[src/rtl/oam_dma.sv]
// Sprite-memory DMA engine. A CPU write of a page number to TRIGGER_ADDR
// halts the CPU and copies the 256 bytes of that page, one read/write pair
// at a time, to the fixed DEST_ADDR port. Reads always start on an even
// (parity 0) cycle, so one ALIGN cycle is added when needed.
//
// state | meaning
// ------+---------------------------------------------------------------
// IDLE  | bus released, CPU running, waiting for a trigger write
// HALT  | CPU stopped; chooses READ or ALIGN from the cycle parity
// ALIGN | one wait cycle so the following READ lands on parity 0
// READ  | drive source address {page, idx}; byte captured at end of cycle
// WRITE | drive DEST_ADDR with the captured byte; advance idx

module oam_dma #(
    parameter logic [15:0] TRIGGER_ADDR = 16'h4014,
    parameter logic [15:0] DEST_ADDR    = 16'h2004
) (
    input  logic        clk,
    input  logic        reset,
    input  logic [15:0] cpu_addr,
    input  logic [7:0]  cpu_din,
    input  logic        cpu_we,
    input  logic [7:0]  dma_din,
    output logic        rdy,
    output logic        dma_busy,
    output logic [15:0] dma_addr,
    output logic        dma_we,
    output logic [7:0]  dma_dout
);

    typedef enum logic [2:0] {
        IDLE  = 3'd0,
        HALT  = 3'd1,
        ALIGN = 3'd2,
        READ  = 3'd3,
        WRITE = 3'd4
    } state_t;

    state_t      state, state_n;
    logic        parity;
    logic [7:0]  page, page_n;
    logic [7:0]  idx, idx_n;
    logic [7:0]  data_q, data_n;
    logic        rdy_n;
    logic        busy_n;
    logic [15:0] addr_n;
    logic        we_n;
    logic [7:0]  dout_n;

    // Free-running even/odd cycle marker used to align the first READ.
    always_ff @(posedge clk or posedge reset) begin
        if (reset) begin
            parity <= 1'b0;
        end else begin
            parity <= ~parity;
        end
    end

    // State, transfer bookkeeping and registered bus outputs.
    always_ff @(posedge clk or posedge reset) begin
        if (reset) begin
            state    <= IDLE;
            page     <= 8'h00;
            idx      <= 8'h00;
            data_q   <= 8'h00;
            rdy      <= 1'b1;
            dma_busy <= 1'b0;
            dma_addr <= 16'h0000;
            dma_we   <= 1'b0;
            dma_dout <= 8'h00;
        end else begin
            state    <= state_n;
            page     <= page_n;
            idx      <= idx_n;
            data_q   <= data_n;
            rdy      <= rdy_n;
            dma_busy <= busy_n;
            dma_addr <= addr_n;
            dma_we   <= we_n;
            dma_dout <= dout_n;
        end
    end

    // Next-state logic; outputs are decoded from the next state so that the
    // output registers always describe the state currently being occupied.
    always_comb begin
        state_n = state;
        page_n  = page;
        idx_n   = idx;
        data_n  = data_q;

        unique case (state)
            IDLE: begin
                if (cpu_we && (cpu_addr == TRIGGER_ADDR)) begin
                    page_n  = cpu_din;
                    idx_n   = 8'h00;
                    state_n = HALT;
                end
            end
            HALT: begin
                // Parity flips at this edge: odd now means even in the next cycle.
                state_n = parity ? READ : ALIGN;
            end
            ALIGN: begin
                state_n = READ;
            end
            READ: begin
                data_n  = dma_din;
                state_n = WRITE;
            end
            WRITE: begin
                idx_n   = idx + 8'd1;
                state_n = (idx == 8'hFF) ? IDLE : READ;
            end
            default: begin
                state_n = IDLE;
            end
        endcase

        rdy_n  = (state_n == IDLE);
        busy_n = (state_n != IDLE);
        we_n   = (state_n == WRITE);
        addr_n = 16'h0000;
        dout_n = dma_dout;
        if (state_n == READ) begin
            addr_n = {page_n, idx_n};
        end else if (state_n == WRITE) begin
            addr_n = DEST_ADDR;
            dout_n = data_n;
        end
    end

endmodule

[config.mk]
export PLATFORM = ihp-sg13g2
export DESIGN_NAME = oam_dma
export DESIGN_NICKNAME = d
export VERILOG_FILES = /design/src/rtl/oam_dma.sv
export SDC_FILE = /design/constraint.sdc
export NUM_CORES = 1
export LEC_CHECK = 0
export ABC_AREA = 1
export BUFFER_PORTS_ARGS = -buffer_cell sg13g2_buf_2
export CORE_UTILIZATION = 40
export CTS_BUF_LIST = sg13g2_buf_4 sg13g2_buf_8
export DETAILED_ROUTE_END_ITERATION = 8
export PLACE_DENSITY_LB_ADDON = 0.25
export SLEW_MARGIN = 20
export SYNTH_ARGS = -nofsm -noshare
export SYNTH_HDL_FRONTEND = slang
export SYNTH_SLANG_ARGS = --single-unit
[constraint.sdc]
create_clock -name clk -period 1.57 [get_ports clk]
set_input_delay 0.314 -clock clk [delete_from_list [all_inputs] [get_ports clk]]
set_output_delay 0.314 -clock clk [all_outputs]
set_load 0.1 [all_outputs]
---- Yosys cells after proc, flatten, opt, wreduce, memory -nomap -nowiden ----
Index checks and enable logic that the tools add are counted.
W data, S select, Z words.
operators by class
  add/sub/neg operators ................... 1
  equality and inequality tests ........... 8
  multiplexer cells ....................... 11
  bitwise logic cells ..................... 2
  reductions and logical operators ........ 5
operators by type and width
  kind                    count
  $mux W8                 4
  $eq A16 B15 Y1 const B  1
  $mux W16                1
  $pmux W8 S2             1
  $pmux W3 S5             1
  $mux W14                1
  $eq A3 B2 Y1 const B    3
  $add A8 B1 Y8 const B   1
  $eq A8 B8 Y1 const B    1
  $eq A3 B3 Y1 const B    2
  $logic_not A3 Y1        2
  $eq A3 B1 Y1 const B    1
  $mux W3                 1
  $reduce_bool A3 Y1      1
  $mux W2                 1
  $not A1 Y1              2
  $reduce_and A2 Y1       1
  $logic_and A1 B1 Y1     1
  $mux W1                 1
word-level totals
  flip-flop bits (word level) ............. 55
  output and inout bits ................... 27

---- Depth between registers and ports, before layout ----
Gate-level depths: netlist of the first run.
  depth in word-level cells ............... 7
  gate-level depth with buffers ........... 10
  mapped depth without buffers ............ 9

---- Worst setup path before layout of the first run ----
OpenSTA, ideal clock, no wires.
  path type ............................... register -> register
  start ................................... register dma_we (netlist name)
  end ..................................... register dma_addr[5]
  library setup time ...................... 0.130 ns
  arrival time ............................ 1.079 ns
  data required time ...................... 1.440 ns
  slack ................................... 0.361 ns
  cell stages (with the launch flop) ...... 6
  path buffers ............................ 0
  period minus slack after synthesis ...... 1.209 ns
  cell sequence ........................... dfrbpq_1 -> nand2_2 -> nor2_2 -> nand3_1 -> xnor2_1 -> nor3_2
RTL lines
  item                    line  source
  end signal: assignment  78    dma_addr <= addr_n;
  end: declaration        26    output logic [15:0] dma_addr,

---- Worst setup path after layout of the first run ----
  start ................................... register state[1]
  end ..................................... register dma_addr[8]
on the way
  longest elaborated chain between the ends .. 4
  elaborated cells between the ends (all ways) .. 10
RTL lines
  item                                  line  source
  start: declaration                    39    state_t state, state_n;
  start signal: assignment              72    state <= state_n;
  $eq A3 B3 Y1 (tied with other cells)  92    unique case (state)
  $pmux W3 S5                           92
  $eq A3 B2 Y1                          125   if (state_n == READ) begin
  $mux W16 *                            125
  via addr_n[8]                         46    logic [15:0] addr_n;
Mark *: on every way through the listed nets, which the timed path passes. The rest lies on a longest branch.
A chain may end at the register's enable or synchronous reset.

==> results.cfg, run 1 <==
[clock_network]
cts-htree-levels = 3
cts_resized = 0
clk_latency_ps = 230
cts.path.max_buffers = 2
cts-root-buf = buf_4
clk_pin_slew_ps = 40
numClockSinks = 46
cts_hold_buf = 0
cts_tree = done
cts_made_buffers = 9
cts_setup_buffers = 0

[timing]
fmax_mhz = 889
final.setup.tns_ps = 0
drv_slew = 0
slew_headroom_pct = 91.0
tightest_slew_ps = 225
post-route-min-period_ps = 1130
grt_setup_unrepaired = false
drv_fanout = 0
hold_violations = 0
finalSetupViolations = 0
fin_skew_ps = 6.89
period_share_pct = 71.7

[routing]
dr_wl_metal4_um = 55
metal2Wirelength_um = 3550
drt_iter0_markers = 82
drt_wl_total_um = 6110
dr.pass1.iters = 4
drc = 0
ant_nets = 0
via_per_inst = 5.13
dr_wl_metal3_um = 2510
avgRoutedWirePerCell_um = 20.9
num_vias = 1498

[pwr]
ir_drop_mv = 8.35
powerDensity_nw_per_um2 = 890
p_leak_nw = 306

[synth]
synth_comb_area_leader = simple AND/OR/NAND/NOR gates
ys_seq_elements = 46
synth_area_um2 = 3710
synthMuxAreaShare_pct = 0
synth_seq_area_share_pct = 60.8
synth_nets = 248
ys_warn_count = 1
ys_types = 25
synth-xor-area-share_pct = 1.57
synth_cells = 213
synth.avg_cell_area_um2 = 17.4
synth_simple_gate_area_share_pct = 24.1
synth-compound-area-share_pct = 6.02

[global_routing]
grt.total_usage_pct = 5.22
grt_overflow = 0
antenna_found_initial = 0
grt_max_degree = 9
grt_pass1_vias = 1639
grt_pass1_wl_um = 9960

[placement]
place.gp.congestion = 0.520
placedCellCount = 281
port_buffers = 61
hpwl_um = 4910

[critical_path]
worst_path_max_delay_cell = dfrbpq_1
cp_max_fo = 8
crit_required_ps = 1670
critical_path_arrival_ps = 1230
startpoint_type = register
end_kind = register
path_cells = nor2_2, nand2_2, nor2_2, nor2b_2, nand2_2, inv_4, buf_2, nand2_1, a21oi_1
slowest_delay_ps = 200
critical_path_class = reg2reg

[layout]
final_nets = 327
drive_gt1_share_pct = 34.9
syn_to_final_growth_pct = 19.7
layout.cells.non_filler = 292
antenna_cells = 0

[floorplan]
die_x_um = 131
num_rows = 25
initial_utilization_pct = 41.0
tap_cells = 0
dieArea_um2 = 17200
io_pins = 62
coreArea_um2 = 9030
die_y_um = 131

[run]
cap_viol_max_count = 0

[worst_hold_path]
min_path_type = reg2reg

[run_status]
status = finished, final reports clean
state kept, by name (all words and copies together), names as in the netlist:
register,flops
state,2
page,8
dma_we,1
rdy,1
dma_addr,16
idx,8
parity,1
dma_dout,8
dma_busy,1
Yosys cell counts (all sizes together):
cell    instances  share of area, %
nand2b          1              0.24
nor2           23               5.0
and2            1              0.24
buf             5               2.0
nand4           3              0.88
nor4            1              0.59
nand2          51                11
nor3           10               3.0
dfrbpq         46                61
xnor2           4               1.6
a21oi           9               2.9
nand3b          1              0.34
nor2b           1              0.34
inv            35               5.5
a21o            1              0.34
o21ai          10               2.4
nand3          10               2.4
a22oi           1              0.29
cells in the final DEF (no fill, tap or decap), drive strengths merged:
master,netlist,routed
nand4,3,3
a22oi,1,1
a21o,1,1
a21oi,9,9
buf,5,82
nor3,10,10
xnor2,4,4
nand3,10,10
nor2b,1,1
and2,1,1
inv,35,37
nand2,51,51
dfrbpq,46,46
nor4,1,1
nand3b,1,1
o21ai,10,10
nand2b,1,1
nor2,23,23
stage by stage:
step / hold WS (ps) / total power [W] / util, % / setup slack [ps] / instance area (µm²)
finish: 246 / 0.00395 / 49.1 / 445 / 4430
global route: 222 / 0.00414 / 49.1 / 312 / 4430
CTS: 233 / 0.00399 / 49.1 / 417 / 4430
detailed placement: 236 / 0.00353 / 47.6 / 276 / 4290
global placement: 237 / 0.00352 / 47.6 / 296 / 4290
floorplan: 225 / 0.00325 / - / 245 / 3710
worst max-delay path: cells and delay by family (launching register included):
kind            cells  cell delay (ps)
simple gates        6              550
flops               1              200
buf+inv             2              180
compound gates      1               70
logic make-up after synthesis:
kind of cell           after synthesis
AO/OA/AOI/OAI                       21
XOR/XNOR                             4
buffers and inverters               40
flip-flops                          46
AND/OR/NAND/NOR                    102
where the power goes:
group	total [W]	internal, W	switching [W]
logic	0.00140	0.000317	0.00108
clock network	0.000458	0.000214	0.000243
registers	0.00209	0.00200	0.0000961
per-layer routing:
metal / part of all wire [%] / vias to the layer above / track usage [%]
Metal1: - / 860 / -
Metal4: 0.90 / 0 / 0
Metal5: 0 / - / 0
Metal3: 41 / 12 / 7.69
Metal2: 58 / 626 / 14.0
area by class of cell:
| type | count | area [µm²] |
|---|---|---|
| Fill cell | 552 | 4590 |
| Sequential cell | 46 | 2250 |
| Multi-Input combinational cell | 127 | 1170 |
| Timing Repair Buffer | 73 | 662 |
| Inverter | 35 | 203 |
| Clock buffer | 9 | 131 |
| Clock inverter | 2 | 10.9 |
path summary, 6_finish.rpt:
| kind | from | slack (ps) | end | cells after the start |
|---|---|---|---|---|
| hold / removal | parity$_DFF_PP0_ | 250 | parity$_DFF_PP0_ | 1 |
| setup / recovery | state[1]$_DFF_PP0_ | 440 | dma_addr[8]$_DFF_PP0_ | 9 |
| min in group asynchronous | reset | 460 | dma_addr[14]$_DFF_PP0_ | 2 |
| hold reg to reg | parity$_DFF_PP0_ | 250 | parity$_DFF_PP0_ | 1 |
| max in group asynchronous | reset | 780 | page[5]$_DFF_PP0_ | 4 |
| setup reg to reg | state[1]$_DFF_PP0_ | 440 | dma_addr[8]$_DFF_PP0_ | 9 |
Note: power is estimated with default switching activity, not from simulation.
==> run 2: changes to the inputs <==
Clock period 1.57 ns to 1.13 ns, I/O delays scaled along.
==> results.cfg, run 2 (synthesis gave the netlist of run 1 again) <==
[timing]
period_share_pct = 91.9
grt_setup_unrepaired = false
fin_skew_ps = 9.00
drv_slew = 0
post-route-min-period_ps = 1040
slew_headroom_pct = 90.7
tightest_slew_ps = 232
final.setup.tns_ps = 0
worst_slack_ps = 91.9
hold_violations = 0
finalSetupViolations = 0
drv_fanout = 0
fmax_mhz = 963

[pwr]
p_leak_nw = 301
powerDensity_nw_per_um2 = 1230
internal-power_w = 0.00358
ir_drop_mv = 12.2
pwr-share-seq_pct = 52.1
pwr-share-clk_pct = 11.9
p_sw_w = 0.00200
swShare_pct = 35.8
combPwrFrac_pct = 36.0

[clock_network]
clk_latency_ps = 230
cts.path.max_buffers = 2
cts_tree = done
cts-root-buf = buf_4
cts_made_buffers = 9
numClockSinks = 46
cts-htree-levels = 3
clk_pin_slew_ps = 40

[routing]
ant_nets = 0
num_vias = 1555
drc = 0
drt_iter0_markers = 55
via_per_inst = 5.15
dr.pass1.iters = 4
drt_wl_total_um = 6480
avgRoutedWirePerCell_um = 21.5

[run]
cap_viol_max_count = 0

[global_routing]
grt_max_degree = 9
grt_overflow = 0
grt_pass1_wl_um = 10300
grt.total_usage_pct = 5.52
antenna_found_initial = 0
grt_pass1_vias = 1672

[floorplan]
tap_cells = 0
die_y_um = 131
io_pins = 62
coreArea_um2 = 9030
num_rows = 25
dieArea_um2 = 17200
initial_utilization_pct = 41.0
die_x_um = 131

[layout]
syn_to_final_growth_pct = 22.5
drive_gt1_share_pct = 34.8
final_nets = 332
layout_common_cells = buf_2 (62), dfrbpq_1 (45), nand2_1 (41), inv_1 (38), nor2_1 (18)
largest_reg_flops = 16
top_register = dma_addr
fill_cells = 543
antenna_cells = 0
final_common_cell = buf_2
multi_input_area_um2 = 1170
final-seq-area_um2 = 2260

[critical_path]
slowest_delay_ps = 210
critical_path_arrival_ps = 1140
critical_path_class = reg2reg
worstReg2RegStart = state[0]$_DFF_PP0_
r2r_slack_ps = 90
end_kind = register
path_cells = nor2_2, nand2_2, nor2_2, nor2b_2, nand2_2, inv_4, buf_8, nand2_2, a21oi_2
cp_max_fo = 7
crit_required_ps = 1230
worst_path_max_delay_cell = dfrbpq_1
reg2regPathDepth = 9
startpoint_type = register
r2r_end = dma_addr[12]$_DFF_PP0_
crit_top_cell = nand2_2

[worst_hold_path]
min_path_cells = 3
worstHoldStart = dma_din[5]
min_path_type = in2reg
min_to = dma_dout[5]$_DFFE_PP0P_

[placement]
pre_cts_ws_ps = 1.60
port_buffers = 61
place.gp.congestion = 0.513
hpwl_um = 5140

[run_status]
status = finished, final reports clean
-- run 2: cell count changes in the layout (fill, tap and decap cells not counted) --
cell / delta
buf_1: +4
buf_2: -2
buf_4: +1
buf_8: +2
dfrbpq_1: -1
dfrbpq_2: +1
inv_1: +4
inv_2: +1
-- run 2: timing repair --
| item | CTS | global route |
|---|---|---|
| hold buffers | 0 | 0 |
| setup buffers | 0 | 1 |
| setup endpoints to repair | 0 | 2 |
| gates resized for setup | 0 | 0 |
-- run 2: area by class of cell --
class | count | area share (%)
timing repair buffer | 78 | 16.2
multi-input combinational | 127 | 25.9
sequential | 46 | 49.7
clock buffer | 9 | 2.88
inverter | 35 | 4.52
clock inverter | 7 | 0.840
-- run 2: per-stage QoR --
stage / hold WS, ps / cells / utilization [%] / power, W / cell area (µm²)
floorplan: 225 / 213 / - / 0.00451 / 3710
global placement: 240 / 285 / 48.3 / 0.00497 / 4360
detailed placement: 244 / 285 / 48.3 / 0.00497 / 4360
CTS: 146 / 301 / 50.2 / 0.00565 / 4530
global route: 130 / 302 / 50.3 / 0.00584 / 4540
finish: 160 / 302 / 50.3 / 0.00558 / 4540
-- run 2: metal layers --
metal | wire [µm] | GRT usage, % | vias up
Metal4 | 82 | 0 | 0
Metal3 | 2730 | 8.65 | 13
Metal5 | 0 | 0 | -
Metal2 | 3670 | 14.1 | 659
Metal1 | - | - | 883
-- run 2: worst max-delay path by stage --
stage | from | end
final | state[0]$_DFF_PP0_ | dma_addr[12]$_DFF_PP0_
after global routing | state[0]$_DFF_PP0_ | dma_addr[3]$_DFF_PP0_
after floorplan | dma_we$_DFF_PP0_ | dma_addr[5]$_DFF_PP0_
after detailed placement | cpu_addr[15] | dma_addr[10]$_DFF_PP0_
after CTS | state[0]$_DFF_PP0_ | dma_addr[12]$_DFF_PP0_
after global placement | cpu_addr[15] | dma_addr[10]$_DFF_PP0_
-- run 2: critical path: cells and delay by family (launching register included) --
kind | cells | cell delay [ps]
compound gates | 1 | 60
flops | 1 | 210
buf+inv | 2 | 140
simple gates | 6 | 500
-- run 2: power by group through the flow --
stage | sequential, W | clock, W | combinational (W)
after global placement | 0.00294 | 0 | 0.00204
final | 0.00291 | 0.000667 | 0.00201
after floorplan | 0.00382 | 0 | 0.000694
after global routing | 0.00294 | 0.000753 | 0.00215
after CTS | 0.00291 | 0.000693 | 0.00204
after detailed placement | 0.00293 | 0 | 0.00204
==> run 3: changes to the inputs <==
Settings changed: CELL_PAD_IN_SITES_DETAIL_PLACEMENT from default to 0, CELL_PAD_IN_SITES_GLOBAL_PLACEMENT from default to 1, CORE_MARGIN from default to 18, MAX_ROUTING_LAYER from default to Metal4.
==> results.cfg, run 3 (synthesis gave the netlist of run 1 again) <==
[run_status]
status = finished, final reports clean

[routing]
drt_wl_total_um = 6270
ant_nets = 0
num_vias = 1501
drc = 0
avgRoutedWirePerCell_um = 20.2
drt_iter0_markers = 54
via_per_inst = 4.84
dr.pass1.iters = 4

[global_routing]
grt_pass1_wl_um = 9870
grt_pass1_vias = 1603
grt_max_degree = 9
antenna_found_initial = 0
grt.total_usage_pct = 7.27
grt_overflow = 0

[critical_path]
critical_path_class = reg2reg
critical_path_arrival_ps = 1140
crit_required_ps = 1240
end_kind = register
startpoint_type = register
cp_max_fo = 5

[clock_network]
cts_hold_buf = 0
cts_tree = done
clk_pin_slew_ps = 50
cts-htree-levels = 3
cts-root-buf = buf_4
clk_latency_ps = 230
cts_made_buffers = 9
cts.path.max_buffers = 2
numClockSinks = 46

[pwr]
pwr-share-clk_pct = 11.9
p_leak_nw = 301
pwr-share-seq_pct = 52.1
p_sw_w = 0.00200
powerDensity_nw_per_um2 = 1220
ir_drop_mv = 17.1
internal-power_w = 0.00359
combPwrFrac_pct = 36.0
swShare_pct = 35.8

[floorplan]
initial_utilization_pct = 40.8
die_x_um = 132
dieArea_um2 = 17500
tap_cells = 0
num_rows = 25
die_y_um = 132
io_pins = 62
coreArea_um2 = 9070

[layout]
drive_gt1_share_pct = 35.5
syn_to_final_growth_pct = 23.8
top_register = dma_addr
final_common_cell = buf_2
antenna_cells = 0
layout.cells.non_filler = 310
layout_common_cells = buf_2 (64), dfrbpq_1 (44), nand2_1 (40), inv_1 (37)
largest_reg_flops = 16
fin_util_pct = 50.6
final_area_um2 = 4590
final_nets = 340

[timing]
hold_violations = 0
grt_setup_unrepaired = false
fin_skew_ps = 5.30
slew_headroom_pct = 91.0
drv_fanout = 0
drv_slew = 0
final.setup.tns_ps = 0
post-route-min-period_ps = 1030
fmax_mhz = 969
finalSetupViolations = 0
hold_ws_ps = 154
tightest_slew_ps = 227
period_share_pct = 91.3

[run]
cap_viol_max_count = 0

[placement]
hpwl_um = 5050
port_buffers = 61
placedCellCount = 290
placed_area_um2 = 4380
place.gp.congestion = 0.648

[worst_hold_path]
min_path_type = in2reg
## run 3: stage by stage
| stage | power [W] | worst slack [ps] |
|---|---|---|
| 2_1_floorplan | 0.00451 | 113 |
| 3_3_place_gp | 0.00492 | 3.13 |
| 3_5_place_dp | 0.00492 | 5.75 |
| 4_1_cts | 0.00559 | 27.0 |
| 5_1_grt | 0.00586 | 6.26 |
| 6_report | 0.00559 | 98.0 |
## run 3: power by group through the flow
stage	Sequential, W	Clock [W]	Combinational [W]
floorplan	0.00382	0	0.000694
global placement	0.00294	0	0.00198
detailed placement	0.00294	0	0.00198
CTS	0.00291	0.000691	0.00199
global route	0.00295	0.000755	0.00216
finish	0.00291	0.000668	0.00201
## run 3: repair_timing
item                                   in CTS  in global routing
gates resized for setup                     0                  4
setup buffers                               0                  4
setup endpoints to repair                   0                  8
endpoints found under the hold margin       0                  0
## run 3: final timing paths
check	start	to	slack [ps]	depth (start not counted)
max in group asynchronous	reset	page[1]$_DFF_PP0_	490	4
min in group asynchronous	reset	dma_addr[15]$_DFF_PP0_	250	2
worst min-delay path	dma_din[7]	dma_dout[7]$_DFFE_PP0P_	150	3
worst max-delay path	state[1]$_DFF_PP0_	dma_addr[5]$_DFF_PP0_	100	6
worst min register to register	parity$_DFF_PP0_	parity$_DFF_PP0_	260	1
worst max register to register	state[1]$_DFF_PP0_	dma_addr[5]$_DFF_PP0_	100	6
## run 3: area by class of cell
| type | instances | area, µm² |
|---|---|---|
| clock buffers | 9 | 131 |
| clock inverters | 7 | 38.1 |
| fillers | 551 | 4480 |
| inverters | 35 | 207 |
| multi-input cells | 127 | 1180 |
| flip-flops and latches | 46 | 2260 |
| repair buffers | 86 | 778 |
## run 3: critical path, stage by stage (launching register included)
cell and delay, ps:
dfrbpq_1 200, nor2_2 90, nand2_2 100, nor2_2 130, nand3_1 140, xnor2_1 150
nor3_2 100
## run 3: metal layers
metal / up-vias / wire (µm) / part of all wire [%] / GRT usage (%)
Metal3: 2 / 2470 / 39 / 7.68
Metal1: 888 / - / - / -
Metal4: 0 / 14 / 0.22 / 0
Metal5: - / 0 / 0 / -
Metal2: 611 / 3780 / 60 / 14.0
